==> config.mk <==
export PLATFORM = asap7
export DESIGN_NAME = fdct1d
export DESIGN_NICKNAME = d
export VERILOG_FILES = /design/src/rtl/dct_pkg.sv /design/src/rtl/dct_coef_rom.sv /design/src/rtl/fdct1d.sv
export SDC_FILE = /design/constraint.sdc
export NUM_CORES = 1
export LEC_CHECK = 0
export BUFFER_PORTS_ARGS = -buffer_cell BUFx2_ASAP7_75t_R
export CORE_ASPECT_RATIO = 0.7
export CORE_UTILIZATION = 30
export CORNER = BC
export DETAILED_ROUTE_END_ITERATION = 7
export SYNTH_ARGS = -nofsm -noshare
export SYNTH_HDL_FRONTEND = slang
export SYNTH_HIERARCHICAL = 1
export SYNTH_MINIMUM_KEEP_SIZE = 0
export SYNTH_SLANG_ARGS = --single-unit
==> constraint.sdc <==
# times in ps, capacitances in fF
create_clock -name clk -period 1780 [get_ports clk]
set_clock_uncertainty 10 [all_clocks]
set_input_delay 534 -clock clk [delete_from_list [all_inputs] [get_ports clk]]
set_output_delay 534 -clock clk [all_outputs]
set_load 5 [all_outputs]
==> src/rtl/dct_pkg.sv <==
// Shared constants, state encoding, Q12 coefficient table and saturation helper
// for the 8-point DCT/IDCT engines.
package dct_pkg;
  localparam int DW     = 16;
  localparam int AW     = 6;
  localparam int CW     = 14;
  localparam int ACCW   = 32;
  localparam int Q12_RND = 2048;
  localparam int Q12_SH  = 12;

  typedef enum logic [2:0] {
    ST_IDLE  = 3'd0,
    ST_READ  = 3'd1,
    ST_DRAIN = 3'd2,
    ST_MAC   = 3'd3,
    ST_WRITE = 3'd4
  } dct_state_t;

  // Row u, column n at index {u,n}; idct1d reads it as {n,u}.
  localparam logic signed [CW-1:0] DCT_COEF [0:63] = '{
    14'sd1448,  14'sd1448,  14'sd1448,  14'sd1448,  14'sd1448,  14'sd1448,  14'sd1448,  14'sd1448,
    14'sd2009,  14'sd1703,  14'sd1138,  14'sd400,  -14'sd400,  -14'sd1138, -14'sd1703, -14'sd2009,
    14'sd1892,  14'sd784,  -14'sd784,  -14'sd1892, -14'sd1892, -14'sd784,   14'sd784,   14'sd1892,
    14'sd1703, -14'sd400,  -14'sd2009, -14'sd1138,  14'sd1138,  14'sd2009,  14'sd400,  -14'sd1703,
    14'sd1448, -14'sd1448, -14'sd1448,  14'sd1448,  14'sd1448, -14'sd1448, -14'sd1448,  14'sd1448,
    14'sd1138, -14'sd2009,  14'sd400,   14'sd1703, -14'sd1703, -14'sd400,   14'sd2009, -14'sd1138,
    14'sd784,  -14'sd1892,  14'sd1892, -14'sd784,  -14'sd784,   14'sd1892, -14'sd1892,  14'sd784,
    14'sd400,  -14'sd1138,  14'sd1703, -14'sd2009,  14'sd2009, -14'sd1703,  14'sd1138, -14'sd400
  };

  function automatic logic signed [DW-1:0] sat_dw(input logic signed [ACCW-1:0] v);
    logic signed [DW-1:0] r;
    if (v > 32'sd32767) begin
      r = 16'sh7FFF;
    end else if (v < -32'sd32768) begin
      r = 16'sh8000;
    end else begin
      r = v[DW-1:0];
    end
    return r;
  endfunction
endpackage

==> src/rtl/dct_coef_rom.sv <==
// Combinational 64-entry Q12 cosine table lookup, indexed by {u,n}.
module dct_coef_rom
  import dct_pkg::*;
(
  input  logic [2:0]           u,
  input  logic [2:0]           n,
  output logic signed [CW-1:0] coef
);
  // table lookup
  always_comb begin
    coef = DCT_COEF[{u, n}];
  end
endmodule

==> src/rtl/fdct1d.sv <==
// Forward 8-point 1-D DCT: eight strided RAM reads, one MAC per coefficient
// term, eight strided writes of saturated Q12-rounded results.
module fdct1d
  import dct_pkg::*;
(
  input  logic                 clk,
  input  logic                 reset,
  input  logic                 en,
  input  logic [AW-1:0]        rstart,
  input  logic [AW-1:0]        wstart,
  input  logic [AW-1:0]        stride,
  input  logic signed [DW-1:0] q,
  output logic [AW-1:0]        addr,
  output logic                 wren,
  output logic [DW-1:0]        data,
  output logic                 rdy
);
  dct_state_t state_r, state_nxt_s;
  logic [2:0]                k_r, u_r;
  logic [AW-1:0]             stride_r, wptr_r, addr_r;
  logic signed [DW-1:0]      x_r [0:7];
  logic signed [ACCW-1:0]    acc_r, acc_sum_s, rnd_s;
  logic signed [CW-1:0]      coef_s;
  logic signed [DW+CW-1:0]   prod_s;
  logic                      wren_r, rdy_r;
  logic signed [DW-1:0]      data_r;

  dct_coef_rom u_rom (.u(u_r), .n(k_r), .coef(coef_s));

  assign prod_s    = x_r[k_r] * coef_s;
  assign acc_sum_s = acc_r + $signed({{(ACCW-DW-CW){prod_s[DW+CW-1]}}, prod_s});
  assign rnd_s     = (acc_sum_s + ACCW'(Q12_RND)) >>> Q12_SH;

  // state register
  always_ff @(posedge clk or posedge reset) begin
    if (reset) state_r <= ST_IDLE;
    else       state_r <= state_nxt_s;
  end

  // next-state logic
  always_comb begin
    state_nxt_s = state_r;
    case (state_r)
      ST_IDLE:  if (en) state_nxt_s = ST_READ; else state_nxt_s = ST_IDLE;
      ST_READ:  if (k_r == 3'd7) state_nxt_s = ST_DRAIN; else state_nxt_s = ST_READ;
      ST_DRAIN: state_nxt_s = ST_MAC;
      ST_MAC:   if (k_r == 3'd7) state_nxt_s = ST_WRITE; else state_nxt_s = ST_MAC;
      ST_WRITE: if (u_r == 3'd7) state_nxt_s = ST_IDLE; else state_nxt_s = ST_MAC;
      default:  state_nxt_s = ST_IDLE;
    endcase
  end

  // datapath and registered RAM-side outputs
  always_ff @(posedge clk or posedge reset) begin
    if (reset) begin
      k_r      <= 3'd0;
      u_r      <= 3'd0;
      stride_r <= '0;
      wptr_r   <= '0;
      addr_r   <= '0;
      acc_r    <= '0;
      wren_r   <= 1'b0;
      data_r   <= '0;
      rdy_r    <= 1'b1;
      for (int i = 0; i < 8; i++) x_r[i] <= '0;
    end else begin
      case (state_r)
        ST_IDLE: begin
          if (en) begin
            stride_r <= stride;
            wptr_r   <= wstart;
            addr_r   <= rstart;
            k_r      <= 3'd0;
            rdy_r    <= 1'b0;
          end
        end
        ST_READ: begin
          // q answers the address presented one cycle earlier
          if (k_r != 3'd0) x_r[k_r - 3'd1] <= q;
          k_r    <= k_r + 3'd1;
          addr_r <= (k_r == 3'd7) ? '0 : addr_r + stride_r;
        end
        ST_DRAIN: begin
          x_r[7] <= q;
          k_r    <= 3'd0;
          u_r    <= 3'd0;
          acc_r  <= '0;
        end
        ST_MAC: begin
          acc_r <= acc_sum_s;
          k_r   <= k_r + 3'd1;
          if (k_r == 3'd7) begin
            wren_r <= 1'b1;
            addr_r <= wptr_r;
            data_r <= sat_dw(rnd_s);
          end
        end
        ST_WRITE: begin
          wren_r <= 1'b0;
          addr_r <= '0;
          data_r <= '0;
          acc_r  <= '0;
          k_r    <= 3'd0;
          wptr_r <= wptr_r + stride_r;
          if (u_r == 3'd7) rdy_r <= 1'b1;
          else             u_r   <= u_r + 3'd1;
        end
        default: begin
          wren_r <= 1'b0;
          rdy_r  <= 1'b1;
        end
      endcase
    end
  end

  assign addr = addr_r;
  assign wren = wren_r;
  assign data = data_r;
  assign rdy  = rdy_r;
endmodule

==> flow_metrics.tcl <==
set metrics [dict create \
    totalWireLength_mm 7.388 \
    crit_path_end_kind "register" \
    slew_headroom_pct 16.17 \
    cts_buffer_depth 3 \
    layout.nets 2962 \
    status "completed" \
    post-route-drc-count 0 \
    start_util_pct 30.20 \
    fin_crit_sh_pct 67.56 \
    slowest_delay_ps 80 \
    route.m4.wl_um 825 \
    hold_viol 0 \
    drt_iter0_drc 527 \
    clk_pin_slew_worst_paths_ps 16 \
    gr-total-overflow 0 \
    diodes 0 \
    yosys_warnings 33 \
    synth_area_leader_cell "DFFASRHQNx1" \
    synthArstFlopShare_pct 100.0 \
    num_io_pins 61 \
    path_max_fanout 40 \
    cts_buffers 13 \
    drive_gt1_share_pct 30.35 \
    crit_arrival_ps 1251 \
    cts_tree "done" \
    grt_usage_pct 7.233 \
    ys_types 54 \
    grt_use_m3_pct 12.80 \
    post-cts-setup-buffer-count 0 \
    wirelength_m2_mm 3.180 \
    use_m4_pct 1.589 \
    finalMaxSlewViolations 0 \
    cts_hold_buf 0 \
    fmax_mhz 831.6 \
    synth.area.top_cells "DFFASRHQNx1, FAx1, NAND2x1" \
    root_buffer "BUFx8" \
    htree_levels 1 \
    placed_area_um2 332.3 \
    core.rowCount 101 \
    worst_pin_slew_ps 268.2 \
    synth_top_cell_area_share_pct 24.10 \
    vias 22593 \
    slowest_stage "FAx1" \
    critical_path_class "register to register" \
    clk_latency_ps 67 \
    die_h_um 29.43 \
    grt_pass1_wl_mm 11.36 \
    syn_area_um2 322.4 \
    route.m3.wl_mm 3.266 \
    netlist_instances 2533 \
    area_growth_pct 4.567 \
    maxCapViolations 0 \
    busiest_layer "M2" \
    ys_seq_area_share_pct 24.10 \
    hold_class "register to register" \
    crit_required_ps 1829 \
    ant_nets 0 \
    grt_max_degree 111 \
    crit_top_cell "INVx1" \
    grt_use_m2_pct 20.42 \
    clock-sinks 205 \
    hpwl_mm 5.501 \
    layout.cells.non_filler 2938 \
    dp.cells 2916 \
    final_util_pct 31.58 \
    rsz0062_at_grt "false" \
    wire_per_inst_um 2.515 \
    cts_resized 0 \
    synth_ff_type "DFFASRHQNx1" \
    vias_per_cell 7.690 \
    syn_avg_cell_area_um2 0.1273 \
    die_area_um2 1212 \
    core_area_um2 1068 \
    startpoint_type "register" \
    ys_seq_elements 205 \
    fin_area_um2 337.2 \
    port_buffers 60 \
    finalSetupTns_ps 0 \
    setup_viol 0 \
    dr.pass1.iters 4 \
    grt_pass1_vias 19720 \
    place_congestion 0.5716 \
    fin_crit_ps 1202 \
    die_w_um 41.18 \
]
[stage by stage]
stage | setup WS [ps] | hold WS (ps)
2_1_floorplan | 705.4 | 27.51
3_3_place_gp | 608.9 | 28.74
3_5_place_dp | 598.2 | 29.71
4_1_cts | 592.5 | 29.87
5_1_grt | 536.0 | 30.86
6_report | 577.5 | 30.08
[final timing paths]
| path | start | to | slack (ps) | cells after the start |
|---|---|---|---|---|
| min in group asynchronous | reset | acc_r[7] | 472 | 2 |
| worst min register to register | acc_r[17] | acc_r[17] | 30 | 1 |
| max in group asynchronous | reset | rdy | 1043 | 4 |
| worst min-delay path | acc_r[17] | acc_r[17] | 30 | 1 |
| worst max register to register | k_r[0] | data[0] | 578 | 34 |
| worst max-delay path | k_r[0] | data[0] | 578 | 34 |
[cell usage after synthesis (24+ instances only)]
cell,instances
AND2x2,173
AND3x1,107
AO21x1,138
AO221x1,24
AO32x1,31
AOI21x1,32
BUFx2,125
DFFASRHQNx1,205
FAx1,247
INVx1,405
MAJx2,45
NAND2x1,248
NOR2x1,72
OA211x2,46
OA21x2,171
OAI21x1,24
OAI22x1,25
OR2x2,48
OR3x1,49
XNOR2x2,107
XOR2x2,68
[cell usage in the layout (no fill, tap or decap), types with 45 or more instances in the layout]
cell           n
NAND2x1      248
XOR2x2        68
INVx1        404
TIEHIx1      205
FAx1         247
DFFASRHQNx1  205
OA21x2       171
OA211x2       46
AND2x2       173
OR3x1         49
MAJx2         45
AND3x1       107
OR2x2         48
XNOR2x2      107
BUFx2         61
AO21x1       138
NOR2x1        72
[layer usage]
layer,vias to the layer above,share of wire (%)
M2,13246,43
M5,0,1.6
M4,101,11
M1,7728,-
M3,1518,44
M7,-,0
M6,0,0
[cell families after synthesis]
logic type      after synthesis  synth area share [%]
xor+xnor                    177                 8.813
flops                       205                 24.10
other cells                   1               0.01357
buf+inv                     561                 9.537
fa+ha+maj                   292                 17.47
simple gates                747                 20.76
compound gates              550                 19.30
[critical path, delay by kind of cell, from the launching register on]
kind,cells,cell delay (ps)
buffers and inverters,10,337
adders and majority gates,6,286
AOI/OAI and AO/OA,9,220
and+or+nand+nor,8,208
xor gates and xnor gates,1,43
DFF,1,39
[sequential cells by signal, indices dropped and copies added (netlist names), 6 cells and up]
register	count
x_r	128
acc_r	32
data	16
addr	6
stride_r	6
wptr_r	6
[cell type report]
type	count	area (um^2)
fillers	4991	730.5
well taps	253	7.377
repair buffers	76	6.065
clock buffers	15	3.980
tie cells	205	8.967
clock inverters	7	0.9185
multi-input cells	1766	213.9
flip-flops and latches	205	77.71
inverters	411	18.21
Power is not shown: default switching activity piles up to over one toggle a cycle in this logic, so the estimate is an artifact.
